`src/rtl/sseg_disp_ctrl_pkg.sv`:
```
// Shared constants and helpers for the seven-segment display controller.
package sseg_pkg;

   localparam int DEFAULT_NUM_DIGITS = 6;
   localparam int DEFAULT_BLINK_DIV  = 12500000;
   localparam int MAX_DIGITS         = 8;

   // Returns a per-digit mask of leading zeros to be blanked. The scan walks
   // from the top digit downward and stops at the first nonzero digit or the
   // first digit carrying a decimal point. Digit 0 is never blanked so an
   // all-zero value still shows a single "0".
   function automatic logic [MAX_DIGITS-1:0] lzMask(
      input logic [4*MAX_DIGITS-1:0] value,
      input logic [MAX_DIGITS-1:0]   dp,
      input int                      numDigits
   );
      logic [MAX_DIGITS-1:0] mask;
      logic                  blanking;
      mask     = '0;
      blanking = 1'b1;
      for (int i = MAX_DIGITS - 1; i >= 1; i--) begin
         if (i < numDigits) begin
            if (blanking && (value[4*i +: 4] == 4'h0) && !dp[i]) begin
               mask[i] = 1'b1;
            end else begin
               blanking = 1'b0;
            end
         end
      end
      return mask;
   endfunction

endpackage

```
`src/rtl/sseg_disp_ctrl_blink_timer.sv`:
```
// Free-running blink timer: toggles the phase every BLINK_DIV clocks.
module sseg_blink_timer
   import sseg_pkg::*;
#(
   parameter int BLINK_DIV = DEFAULT_BLINK_DIV
) (
   input  logic clk,
   input  logic rst,
   output logic phase
);

   localparam int CW = (BLINK_DIV > 1) ? $clog2(BLINK_DIV) : 1;

   logic [CW-1:0] r_count;
   logic          r_phase;

   // Count 0..BLINK_DIV-1, wrapping and toggling the phase on the last count
   always_ff @(posedge clk) begin
      if (rst) begin
         r_count <= '0;
         r_phase <= 1'b0;
      end else if (r_count == CW'(BLINK_DIV - 1)) begin
         r_count <= '0;
         r_phase <= ~r_phase;
      end else begin
         r_count <= r_count + 1'b1;
      end
   end

   assign phase = r_phase;

endmodule

```
`src/rtl/sseg_disp_ctrl.sv`:
```
// Display controller for a bank of seven-segment digits: holds the value,
// decimal points and display configuration and produces per-digit
// data/en/dp for the downstream decoders.
module sseg_disp_ctrl
   import sseg_pkg::*;
#(
   parameter int NUM_DIGITS = DEFAULT_NUM_DIGITS,
   parameter int BLINK_DIV  = DEFAULT_BLINK_DIV
) (
   input  logic                    clk,
   input  logic                    rst,
   input  logic                    ld_valid,
   input  logic [4*NUM_DIGITS-1:0] ld_data,
   input  logic [NUM_DIGITS-1:0]   ld_dp,
   input  logic                    sh_valid,
   input  logic [3:0]              sh_data,
   input  logic                    sh_dp,
   input  logic                    cfg_we,
   input  logic                    cfg_on,
   input  logic                    cfg_lz,
   input  logic [NUM_DIGITS-1:0]   cfg_blink,
   output logic [4*NUM_DIGITS-1:0] dig_data,
   output logic [NUM_DIGITS-1:0]   dig_en,
   output logic [NUM_DIGITS-1:0]   dig_dp,
   output logic                    blink_phase
);

   logic [4*NUM_DIGITS-1:0] r_value;
   logic [NUM_DIGITS-1:0]   r_dp;
   logic                    r_on;
   logic                    r_lz;
   logic [NUM_DIGITS-1:0]   r_blink;
   logic [NUM_DIGITS-1:0]   r_enBase;

   logic [4*NUM_DIGITS-1:0] w_valueNext;
   logic [NUM_DIGITS-1:0]   w_dpNext;
   logic                    w_onNext;
   logic                    w_lzNext;
   logic [NUM_DIGITS-1:0]   w_blinkNext;
   logic [NUM_DIGITS-1:0]   w_enBaseNext;
   logic [4*NUM_DIGITS+3:0] w_shiftValue;
   logic [NUM_DIGITS:0]     w_shiftDp;
   logic [MAX_DIGITS-1:0]   w_lzMaskFull;
   logic [NUM_DIGITS-1:0]   w_blankLz;
   logic                    w_phase;

   sseg_blink_timer #(
      .BLINK_DIV (BLINK_DIV)
   ) u_blinkTimer (
      .clk   (clk),
      .rst   (rst),
      .phase (w_phase)
   );

   // The extra width lets a one-digit build shift without an empty slice;
   // the top digit falls off the end when the result is truncated.
   assign w_shiftValue = {r_value, sh_data};
   assign w_shiftDp    = {r_dp, sh_dp};

   assign w_lzMaskFull = lzMask(32'(w_valueNext), 8'(w_dpNext), NUM_DIGITS);

   // Next-state selection: load beats shift, config writes are independent,
   // and blanking is judged on the values about to be stored.
   always_comb begin
      w_valueNext  = r_value;
      w_dpNext     = r_dp;
      w_onNext     = r_on;
      w_lzNext     = r_lz;
      w_blinkNext  = r_blink;
      w_blankLz    = '0;
      w_enBaseNext = '0;
      if (ld_valid) begin
         w_valueNext = ld_data;
         w_dpNext    = ld_dp;
      end else if (sh_valid) begin
         w_valueNext = w_shiftValue[4*NUM_DIGITS-1:0];
         w_dpNext    = w_shiftDp[NUM_DIGITS-1:0];
      end
      if (cfg_we) begin
         w_onNext    = cfg_on;
         w_lzNext    = cfg_lz;
         w_blinkNext = cfg_blink;
      end
      if (w_lzNext) begin
         w_blankLz = w_lzMaskFull[NUM_DIGITS-1:0];
      end
      w_enBaseNext = {NUM_DIGITS{w_onNext}} & ~w_blankLz;
   end

   // State and output registers; reset overrides any same-cycle command
   always_ff @(posedge clk) begin
      if (rst) begin
         r_value  <= '0;
         r_dp     <= '0;
         r_on     <= 1'b1;
         r_lz     <= 1'b0;
         r_blink  <= '0;
         r_enBase <= '0;
      end else begin
         r_value  <= w_valueNext;
         r_dp     <= w_dpNext;
         r_on     <= w_onNext;
         r_lz     <= w_lzNext;
         r_blink  <= w_blinkNext;
         r_enBase <= w_enBaseNext;
      end
   end

   // Blink gating combines only flops, so it lines up exactly with blink_phase
   assign dig_data    = r_value;
   assign dig_dp      = r_dp;
   assign dig_en      = r_enBase & ~(r_blink & {NUM_DIGITS{w_phase}});
   assign blink_phase = w_phase;

endmodule
```
`config.mk`:
```
export PLATFORM = ihp-sg13g2
export DESIGN_NAME = sseg_disp_ctrl
export DESIGN_NICKNAME = d
export VERILOG_FILES = /design/src/rtl/sseg_disp_ctrl_pkg.sv /design/src/rtl/sseg_disp_ctrl_blink_timer.sv /design/src/rtl/sseg_disp_ctrl.sv
export SDC_FILE = /design/constraint.sdc
export NUM_CORES = 1
export LEC_CHECK = 0
export BUFFER_PORTS_ARGS = -buffer_cell sg13g2_buf_2
export CAP_MARGIN = 20
export CORE_ASPECT_RATIO = 0.7
export CORE_MARGIN = 22
export CORE_UTILIZATION = 45
export CTS_BUF_LIST = sg13g2_buf_8
export DETAILED_ROUTE_END_ITERATION = 7
export GPL_ROUTABILITY_DRIVEN = 0
export PLACE_DENSITY = 0.69
export SLEW_MARGIN = 20
export SYNTH_ARGS = -nofsm -noshare
export SYNTH_HDL_FRONTEND = slang
export SYNTH_SLANG_ARGS = --single-unit
```
`constraint.sdc`:
```
create_clock -name clk -period 2.9 [get_ports clk]
set_input_delay 0.145 -clock clk [delete_from_list [all_inputs] [get_ports clk]]
set_output_delay 0.145 -clock clk [all_outputs]
set_load 0.05 [all_outputs]
```
# --- Yosys cells after proc, flatten, opt, wreduce, memory -nomap -nowiden ---
# Index checks and enable logic that the tools add are counted.
word_totals:
  regBits: 69
  in_bits: 48
  word_cells: 54
op_classes:
  n_addsub: 1
  eq_ne: 1
  mux: 15
  bitwise: 6
  n_reduce_logical: 21
ops:
  columns: ["operator", "n"]
  rows:
  - ["two-way mux 24 bit", 2]
  - ["adder 24 x 1 -> 24 bit, second input constant", 1]
  - ["== test 24 bit, second input constant", 1]
  - ["logical NOT 4 bit", 5]
  - ["bitwise AND 6 bit", 3]
  - ["two-way mux 6 bit", 3]
  - ["NOT 6 bit", 2]
  - ["two-way mux 1 bit", 10]
  - ["logical AND 1 bit", 9]
  - ["logical NOT 1 bit", 5]
  - ["nonzero test 2 bit", 1]
  - ["OR reduction 2 bit", 1]
  - ["NOT 1 bit", 1]

# --- Logic depth before layout (Yosys ltp) ---
# Gate-level depths: netlist of run 1.
depth:
  depth_word: 20
  mapped_depth: 8
  mapped_depth_nobuf: 6

# --- By module ---
# Synthesis of run 1 repeated with hierarchy kept, for this count alone.
hier_totals:
  hier_cells: 374
  hier_area_um2: 6593.5
modules_own_cells:
  columns: ["module", "instances", "cells_per_inst", "area_each_um2", "seq_area_each_um2"]
  rows:
  - ["sseg_disp_ctrl", 1, 243, 4213.0, 2155.5]
  - ["sseg_blink_timer", 1, 131, 2380.5, 1224.7]

# --- Worst setup path after synthesis of run 1 ---
# OpenSTA, ideal clock, no wires.
synth_timing:
  path_type: "register -> register"
  startpoint: "reg r_value[19] (netlist: dig_data[19])"
  endpoint: "reg r_enBase[1]"
  setup_ns: 0.117
  t_arrival_ns: 1.123
  slack_ns: 1.660
  stages_incl_launch_ff: 7
  path_buffers: 0
  period_less_slack_ns: 1.240
  cell_sequence: "dfrbpq_1 > mux2_1 > o21ai_1 > nand4_1 > nor4_2 > nand4_1 > and2_1"
synth_between:
  elab_chain_len: 20
  elab_cells_between_ends: 21
synth_rtl:
  columns: ["element", "line_no", "source"]
  rows:
  - ["from (decl)", "sseg_disp_ctrl.sv:28", "logic [4*NUM_DIGITS-1:0] r_value;"]
  - ["from (signal assigned)", "sseg_disp_ctrl.sv:100", "r_value <= w_valueNext;"]
  - ["two-way mux 24 bit *", "sseg_disp_ctrl.sv:75", "end else if (sh_valid) begin"]
  - ["two-way mux 24 bit *", "sseg_disp_ctrl.sv:72", "if (ld_valid) begin"]
  - ["logical NOT 4 bit", "sseg_disp_ctrl_pkg.sv:23", "if (blanking && (value[4*i +: 4] == 4'h0) && !dp[i]) begin"]
  - ["logical AND 1 bit", "sseg_disp_ctrl_pkg.sv:23", null]
  - ["two-way mux 1 bit", "sseg_disp_ctrl_pkg.sv:23", null]
  - ["logical AND 1 bit (2 in a row)", "sseg_disp_ctrl_pkg.sv:23", null]
  - ["two-way mux 1 bit *", "sseg_disp_ctrl_pkg.sv:23", null]
  - ["logical AND 1 bit (2 in a row)", "sseg_disp_ctrl_pkg.sv:23", null]
  - ["two-way mux 1 bit *", "sseg_disp_ctrl_pkg.sv:23", null]
  - ["logical AND 1 bit (2 in a row)", "sseg_disp_ctrl_pkg.sv:23", null]
  - ["two-way mux 1 bit *", "sseg_disp_ctrl_pkg.sv:23", null]
  - ["logical AND 1 bit * (2 in a row)", "sseg_disp_ctrl_pkg.sv:23", null]
  - ["two-way mux 1 bit *", "sseg_disp_ctrl_pkg.sv:23", null]
  - ["two-way mux 6 bit *", "sseg_disp_ctrl.sv:84", "if (w_lzNext) begin"]
  - ["NOT 6 bit *", "sseg_disp_ctrl.sv:87", "w_enBaseNext = {NUM_DIGITS{w_onNext}} & ~w_blankLz;"]
  - ["bitwise AND 6 bit *", "sseg_disp_ctrl.sv:87", null]
  - ["to (signal assigned)", "sseg_disp_ctrl.sv:105", "r_enBase <= w_enBaseNext;"]
  - ["to (decl)", "sseg_disp_ctrl.sv:33", "logic [NUM_DIGITS-1:0] r_enBase;"]
# Every way passes the cells marked *; elsewhere a longest branch is shown, timed or not. The select of a mux whose other input is x is not followed.
# A chain may end at the register's enable or synchronous reset.

# --- Worst setup path in the final report of run 1 ---
layout_timing:
  startpoint: "in sh_valid"
  endpoint: "reg r_enBase[1]"
layout_between:
  elab_chain_len: 20
  elab_cells_between_ends: 31
layout_rtl:
  columns: ["element", "line_no", "source"]
  rows:
  - ["from (decl)", "sseg_disp_ctrl.sv:15", "input logic sh_valid,"]
  - ["two-way mux 24 bit / two-way mux 6 bit (equally long branches)", "sseg_disp_ctrl.sv:75", null]
  - ["two-way mux 24 bit / two-way mux 6 bit (equally long branches)", "sseg_disp_ctrl.sv:72", null]
  - ["logical NOT 4 bit / logical NOT 1 bit (equally long branches)", "sseg_disp_ctrl_pkg.sv:23", null]
  - ["logical AND 1 bit", "sseg_disp_ctrl_pkg.sv:23", null]
  - ["two-way mux 1 bit", "sseg_disp_ctrl_pkg.sv:23", null]
  - ["logical AND 1 bit (2 in a row)", "sseg_disp_ctrl_pkg.sv:23", null]
  - ["two-way mux 1 bit", "sseg_disp_ctrl_pkg.sv:23", null]
  - ["logical AND 1 bit (2 in a row)", "sseg_disp_ctrl_pkg.sv:23", null]
  - ["two-way mux 1 bit", "sseg_disp_ctrl_pkg.sv:23", null]
  - ["logical AND 1 bit (2 in a row)", "sseg_disp_ctrl_pkg.sv:23", null]
  - ["two-way mux 1 bit", "sseg_disp_ctrl_pkg.sv:23", null]
  - ["logical AND 1 bit", "sseg_disp_ctrl_pkg.sv:23", null]
  - ["logical AND 1 bit *", "sseg_disp_ctrl_pkg.sv:23", null]
  - ["two-way mux 1 bit *", "sseg_disp_ctrl_pkg.sv:23", null]
  - ["two-way mux 6 bit *", "sseg_disp_ctrl.sv:84", null]
  - ["NOT 6 bit *", "sseg_disp_ctrl.sv:87", null]
  - ["bitwise AND 6 bit *", "sseg_disp_ctrl.sv:87", null]
# Marked as above.

==> results.txt, run 1 <==
Max-fanout violation count: 1
Seq/Total Area, Yosys: 0.529
R2R depth: 6
YS warnings: 1
Die ar.: 26800 um2
Crit path launch type: input pin
Antenna violations before repair: 0
Grt total ovfl: 0
Placeable core area: 14000 um2
Placed instance count: 518
Synth Instances: 363
Final hold slack: 0.101 ns
Final clock skew: 0.00439 ns
Die height: 144 um
PostCTS Resize Cnt: 0
Core Util, Final: 0.573
Netlist cell types: 29
WL final: 12300 um
Failing checks: max-fanout violations
R2r startpoint: u_blinkTimer.r_count[8]
Sink of the worst hold path: r_blink[4]
WHS Path Cells: 3
Top cell type's share of synthesized area: 0.529
Clock transition at path regs: 0.03 ns
Area leader, netlist: dfrbpq_1
RSZ-0062 raised after global routing: no
Non-Filler Instances: 546
Pins Over Slew Limit: 0
Layout fillers: 755
Mapped Area: 6390 um2
DRC: 0
WL Metal2: 6580 um
R2R Setup Slk: 1.43 ns
Leak Pwr: 416 nW
Row cnt: 26
Setup TNS: 0 ns
Largest net degree at the start of global routing: 17
CP Class: in2reg
WL Metal4: 178 um
Vias: 2855
Critical path fanouts, max: 8
Cells along the critical path: buf_2 > buf_1 > buf_1 > buf_1 > mux2_2 > o21ai_1 > and4_1 > and2_1 > nand4_1 > and2_1
Pwr/cell area: 285 nW/um2
Clk sinks: 69
Final Cycle Share: 0.573
Cell mode on critical path: buf_1
Initial DRC count: 125
ANT nets after route: 0
GR Util All Layers: 0.0649
Clock buffer count from CTS: 17
Rel. slew slack: 0.885
Arr. time, crit path: 1.77 ns
Vias in the first global route: 3016
Die width: 186 um
First-pass detailed-route iteration total: 4
Most frequent cells in the layout: 84 x buf_2, 69 x dfrbpq_1, 69 x tiehi
Fraction of layout cells with a size suffix above 1: 0.198
Peak Freq: 602 MHz
Final hold vios: 0
CP max-delay cell: buf_1
Highest metal layer with signal wires: Metal4
Worst path max stage delay: 0.23 ns
Synthesized area per cell: 17.6 um2
# IOs: 85
Fin nets: 585
Metal3 WL: 5510 um
H-tree level count: 4
Port Buffer Count: 84
Tapcells: 0
Top cells by area in the synthesized netlist: dfrbpq_1 53%, nor2_1 7.2%, mux2_1 6.0%
MaxCap Viol Count: 0
Clock buffer depth: 2
First-pass GRT wire length: 19200 um
Yosys reg bits: 69
FF-to-FF End: u_blinkTimer.r_count[21]
Footprint of the multi-input gates: 2660 um2
Hold_sp: cfg_blink[4]
Antenna diodes: 0
Final setup fails: 0
CTS hold repair buffers: 0
DP HPWL: 9890 um
HP Class: in2reg
Clock root buffer: buf_8
Clk Latency, worst-skew pair: 0.22 ns
Commonest non-fill, non-tap cell in the layout: buf_2
Post-CTS Setup Bufs: 0
Register Area: 3380 um2
VDD IR-drop max: 0.00318 V
Initial core utilization: 0.457
CP Data Required Time: 3.01 ns
Syn-to-layout area delta: 25.2%
Via density: 5.23
Least-Margin Pin Slew: 0.289 ns
Setup crit end kind: flip-flop
Final Power: 0.00228 W
Tmin final: 1.66 ns
Routed WL per cell: 22.5 um
CTS tree: built
Status: finished, violations left
-- critical path: cells and delay by family --
kind	cells	cell delay, ns
mux	1	0.22
buf+inv	4	0.73
simple gates	4	0.52
compound gates	1	0.15
-- layer usage --
metal   global-route usage  vias up
Metal1                   -     1549
Metal2               0.164     1278
Metal3               0.103       28
Metal4                   0        0
Metal5                   0        -
-- flip-flops by register name, summed over array words and instances (netlist names) --
signal / cells
r_on: 1
r_lz: 1
r_blink: 6
u_blinkTimer.phase: 1
dig_data: 24
dig_dp: 6
u_blinkTimer.r_count: 24
r_enBase: 6
-- power by group --
group | internal, W | switching (W)
Combinational | 0.0000856 | 0.000136
Sequential | 0.00133 | 0.0000196
Clock | 0.000437 | 0.000268
-- kinds of logic after synthesis --
kind of cell / share of synthesized area
AO/OA/AOI/OAI: 0.0696
XOR/XNOR: 0.0523
buffers and inverters: 0.0537
flip-flops: 0.529
multiplexers: 0.0753
other: 0.00114
AND/OR/NAND/NOR: 0.219
-- cells in the mapped netlist (all sizes together) --
cell type,count
xor2,9
nand2b,36
or2,2
a21oi,26
nand2,20
buf,20
nand3,6
xnor2,14
nor2b,2
mux2,26
dfrbpq,69
inv,13
nor4,4
nor3,3
or3,1
and2,8
nor2,63
and3,1
tiehi,1
nand4,10
and4,6
o21ai,23
-- cell type report --
| cell class | instances | area share |
|---|---|---|
| inverter | 13 | 0.00885 |
| multi-input combinational | 260 | 0.332 |
| clock buffer | 17 | 0.0501 |
| tie | 69 | 0.0626 |
| clock inverter | 11 | 0.00749 |
| timing repair buffer | 107 | 0.116 |
| sequential | 69 | 0.423 |
-- per-stage QoR --
step	setup slack, ns	cell area, um2
2_1_floorplan	1.66	6880
4_1_cts	1.25	8000
5_1_grt	1.11	8000
3_3_place_gp	1.13	7540
3_5_place_dp	1.03	7540
6_report	1.24	8000
-- how the worst max path moves through the flow --
stage	depth (start not counted)	to	startpoint	slack (ns)
finish	10	r_enBase[1]	sh_valid	1.24
CTS	10	r_enBase[1]	sh_valid	1.25
global route	10	r_enBase[1]	sh_valid	1.11
detailed placement	10	r_enBase[1]	sh_valid	1.03
global placement	10	r_enBase[1]	sh_valid	1.13
floorplan	6	r_enBase[1]	dig_data[19]	1.66
Note: power is estimated with default switching activity, not from simulation.
==> run 2: changes to the inputs <==
- PLACE_DENSITY: 0.69 -> 0.72
- clock period: 2.9 -> 1.5 ns (I/O delays scaled with it)
==> results.txt, run 2 (synthesis gave the netlist of run 1 again) <==
Status: finished, violations left
Failing checks: max-fanout violations
Clock power frac: 0.306
Final clock skew: 0.00300 ns
# IOs: 85
R2R depth: 6
PostCTS Resize Cnt: 0
Die width: 186 um
CTS hold repair buffers: 0
Row cnt: 26
DRC: 0
CP Class: reg2reg
Pins Over Slew Limit: 0
First-pass detailed-route iteration total: 4
Crit path launch type: flip-flop
Placeable core area: 14000 um2
Clock buffer depth: 2
Clock buffer count from CTS: 17
Critical path fanouts, max: 5
RSZ-0062 raised after global routing: no
R2R Setup Slk: 0.10 ns
Clock root buffer: buf_8
H-tree level count: 4
Pwr/cell area: 542 nW/um2
Port Buffer Count: 84
Clock transition at path regs: 0.03 ns
Initial core utilization: 0.457
Top Family by Delay on Critical Path: simple AND/OR/NAND/NOR gates
Final hold vios: 0
Setup TNS: 0 ns
Cells along the critical path: and4_1 > and4_2 > nand4_1 > nor3_1 > xnor2_1 > nor2_1
Fin nets: 593
Fraction of layout cells with a size suffix above 1: 0.211
CP max-delay cell: nand4_1
Commonest non-fill, non-tap cell in the layout: buf_2
Most frequent cells in the layout: 88 x buf_2, 69 x dfrbpq_1, 69 x tiehi
Final setup fails: 0
Die ar.: 26800 um2
HP Class: in2reg
Final hold slack: 0.0270 ns
Layout fillers: 752
Antenna diodes: 0
Max-fanout violation count: 1
Routed WL per cell: 21.9 um
Setup crit end kind: flip-flop
Internal power: 0.00361 W
Least-Margin Pin Slew: 0.259 ns
GR Util All Layers: 0.0627
Peak Freq: 716 MHz
Net Sw Frac: 0.184
CTS tree: built
Comb pwr share: 0.101
Initial DRC count: 127
Vias: 2786
Reg power frac: 0.593
R2r startpoint: u_blinkTimer.r_count[0]
Final Cycle Share: 0.931
ANT nets after route: 0
Clk Latency, worst-skew pair: 0.22 ns
Rel. slew slack: 0.897
Post-CTS Setup Bufs: 0
FF-to-FF End: u_blinkTimer.r_count[23]
Worst path max stage delay: 0.26 ns
Worst setup endpoint: u_blinkTimer.r_count[23]
Die height: 144 um
NetSw: 0.000811 W
Grt total ovfl: 0
Clk sinks: 69
Antenna violations before repair: 0
MaxCap Viol Count: 0
WL final: 12200 um
First-pass GRT wire length: 18700 um
Leak Pwr: 410 nW
Arr. time, crit path: 1.50 ns
Worst path bufs/invs: 0
VDD IR-drop max: 0.0102 V
Vias in the first global route: 3027
Tapcells: 0
Via density: 5.03
Syn-to-layout area delta: 27.7%
Final Power: 0.00442 W
Tmin final: 1.40 ns
WP depth: 6
Worst setup path start: u_blinkTimer.r_count[0]
CP Data Required Time: 1.61 ns
Largest net degree at the start of global routing: 17
DP HPWL: 9910 um
Core Util, Final: 0.584
## run 2: cell types whose count changed in the layout (fill, tap and decap cells not counted), sizes merged
cell  before  now
buf      124  132
## run 2: per-stage QoR
step                worst slack (ns)  std cells  instance area [um2]
floorplan                      0.260        431                 6880
global placement               0.119        526                 7700
detailed placement            0.0876        526                 7700
CTS                           0.0834        554                 8160
global route                  0.0229        554                 8160
finish                         0.103        554                 8160
## run 2: per-layer routing
| metal | up-vias | wire length [um] | track usage |
|---|---|---|---|
| Metal5 | - | 0 | 0 |
| Metal4 | 0 | 86 | 0 |
| Metal3 | 23 | 5210 | 0.0974 |
| Metal2 | 1200 | 6850 | 0.161 |
| Metal1 | 1563 | - | - |
## run 2: worst min path at each step
stage                  from    endpoint  slack (ns)  cells after the start
4_1_cts        cfg_blink[5]  r_blink[5]        0.02                      3
2_1_floorplan  cfg_blink[5]  r_blink[5]        0.18                      2
6_report       cfg_blink[5]  r_blink[5]        0.03                      3
3_5_place_dp   cfg_blink[1]  r_blink[1]        0.26                      3
5_1_grt        cfg_blink[1]  r_blink[1]        0.03                      3
3_3_place_gp   cfg_blink[5]  r_blink[5]        0.25                      3
## run 2: power by group through the flow
stage	clock network, W	logic [W]	registers (W)
2_1_floorplan	0	0.000225	0.00271
3_3_place_gp	0	0.000437	0.00264
3_5_place_dp	0	0.000443	0.00264
4_1_cts	0.00139	0.000445	0.00262
5_1_grt	0.00145	0.000485	0.00263
6_report	0.00135	0.000445	0.00262
## run 2: worst register-to-register path, delay by kind of cell, from the launching register on
kind                      cells  stage delay (ns)
DFF                           1             0.22
and+or+nand+nor               5             0.93
xor gates and xnor gates      1             0.13
## run 2: final cells by class
cell class / instances / area (um2) / area share
Inverter: 13 / 70.8 / 0.00867
Sequential cell: 69 / 3380 / 0.414
Timing Repair Buffer: 115 / 1090 / 0.133
Clock buffer: 17 / 401 / 0.0492
Multi-Input combinational cell: 260 / 2660 / 0.326
Clock inverter: 11 / 59.9 / 0.00734
Tie cell: 69 / 501 / 0.0614
==> run 3: changes to the inputs <==
- ABC_AREA: not set -> 1
- PLACE_DENSITY: 0.72 -> 0.73
==> results.txt, run 3 <==
Syn-to-layout area delta: 33.0%
Yosys reg bits: 69
Fraction of layout cells with a size suffix above 1: 0.236
Row cnt: 25
H-tree level count: 4
Grt total ovfl: 0
VDD IR-drop max: 0.0125 V
Netlist cell types: 26
Peak Freq: 642 MHz
Clock root buffer: buf_8
Antenna diodes: 0
Critical path fanouts, max: 4
# IOs: 85
Leak Pwr: 358 nW
Initial DRC count: 179
Final Cycle Share: 1.04
R2R depth: 12
CP Data Required Time: 1.61 ns
Clk sinks: 69
Port Buffer Count: 84
CP Class: reg2reg
Rel. slew slack: 0.911
Core Util, Final: 0.604
Failing checks: max-fanout violations, negative setup slack
Die ar.: 25100 um2
Placeable core area: 12800 um2
Vias in the first global route: 2981
Area leader, netlist: dfrbpq_1
Pwr/cell area: 558 nW/um2
Crit path launch type: flip-flop
Most numerous cell in the Yosys netlist: dfrbpq_1
Least-Margin Pin Slew: 0.222 ns
Die width: 180 um
Fin nets: 591
ANT nets after route: 0
HP Class: in2reg
Initial core utilization: 0.455
WHS Path Cells: 3
Final hold vios: 0
MaxCap Viol Count: 0
Arr. time, crit path: 1.67 ns
GR Util All Layers: 0.0663
Top_reg_cell synth: dfrbpq_1
Clock transition at path regs: 0.03 ns
Routed WL per cell: 21.9 um
Tapcells: 0
Final setup fails: 6
Vias: 2863
Top cell type's share of synthesized area: 0.579
Mapped Area: 5840 um2
First-pass GRT wire length: 18900 um
Clock buffer count from CTS: 17
Setup TNS: -0.245 ns
Max-fanout violation count: 1
Final setup margin: -0.0588 ns
YS warnings: 1
CTS tree: built
First-pass detailed-route iteration total: 4
Via density: 5.19
Commonest non-fill, non-tap cell in the layout: buf_2
Largest net degree at the start of global routing: 17
DRC: 0
Setup crit end kind: flip-flop
Synthesized area per cell: 16.7 um2
Top cells by area in the synthesized netlist: dfrbpq_1 58%, nor2_1 7.0%, a221oi_1 5.5%
DP HPWL: 9570 um
CTS hold repair buffers: 0
Tmin final: 1.56 ns
Clk Latency, worst-skew pair: 0.23 ns
Die height: 139 um
Final clock skew: 0.00934 ns
RSZ-0062 raised after global routing: yes
Synth Instances: 350
Most frequent cells in the layout: 88 x buf_2, 69 x tiehi, 67 x dfrbpq_1
Synth cell count leaders: 69 x dfrbpq_1, 56 x nor2_1, 38 x inv_1
Status: finished, violations left
WL final: 12100 um
Clock buffer depth: 2
Antenna violations before repair: 0
Seq/Total Area, Yosys: 0.579
Pins Over Slew Limit: 0
-- run 3: final cells by class --
class	count	area (um2)
Clock buffer	17	401
Clock inverter	11	59.9
Fill cell	668	5080
Inverter	39	221
Multi-Input combinational cell	224	2130
Sequential cell	69	3380
Tie cell	69	501
Timing Repair Buffer	123	1060
-- run 3: cells by family (layout without fill, tap and decap cells) --
logic type / Yosys count / count (layout) / share of synthesized area
AND/OR/NAND/NOR: 162 / 162 / 0.240
flip-flops: 69 / 69 / 0.579
AO/OA/AOI/OAI: 62 / 62 / 0.121
buffers and inverters: 56 / 190 / 0.0578
other: 1 / 69 / 0.00124
-- run 3: worst max-delay path, stage by stage (launching register included) --
cell,delay [ns]
dfrbpq_2,0.19
nand2_2,0.06
nor3_2,0.08
nand4_1,0.16
nor3_2,0.12
nand3_1,0.13
nor3_2,0.12
nand3_1,0.13
buf_4,0.11
nor3_2,0.13
nand2_2,0.08
nand2_2,0.04
nor2b_2,0.09
-- run 3: per-stage QoR --
stage	std cells	power, W	hold WS (ns)	setup slack, ns	area (um2)
finish	552	0.00433	0.0180	-0.0588	7760
global route	552	0.00447	0.0115	-0.144	7760
CTS	548	0.00436	0.00805	0.00295	7700
detailed placement	515	0.00297	0.252	-0.0467	7190
global placement	515	0.00297	0.247	0.0649	7190
floorplan	418	0.00284	0.174	-0.0838	6330
-- run 3: path summary, 6_finish.rpt --
| path | from | endpoint | slack, ns |
|---|---|---|---|
| setup / recovery | u_blinkTimer.r_count[0] | u_blinkTimer.r_count[23] | -0.06 |
| hold / removal | cfg_blink[4] | r_blink[4] | 0.02 |
| setup reg to reg | u_blinkTimer.r_count[0] | u_blinkTimer.r_count[23] | -0.06 |
| hold reg to reg | u_blinkTimer.r_count[12] | u_blinkTimer.r_count[12] | 0.31 |
-- run 3: what timing repair did --
action / CTS / global route
setup buffers: 5 / 4
pin swaps: 1 / 3
resized for setup: 0 / 10
endpoints found under the setup margin: 5 / 8
-- run 3: power breakdown --
| group | internal [W] | switching [W] |
|---|---|---|
| sequential | 0.00258 | 0.0000297 |
| combinational | 0.000119 | 0.000231 |
| clock | 0.000845 | 0.000526 |
| total | 0.00354 | 0.000786 |
-- run 3: routing by layer --
layer	vias to the layer above	GRT usage	wire, um
Metal3	47	0.104	5350
Metal1	1557	-	-
Metal4	0	0	222
Metal2	1259	0.169	6530
Metal5	-	0	0
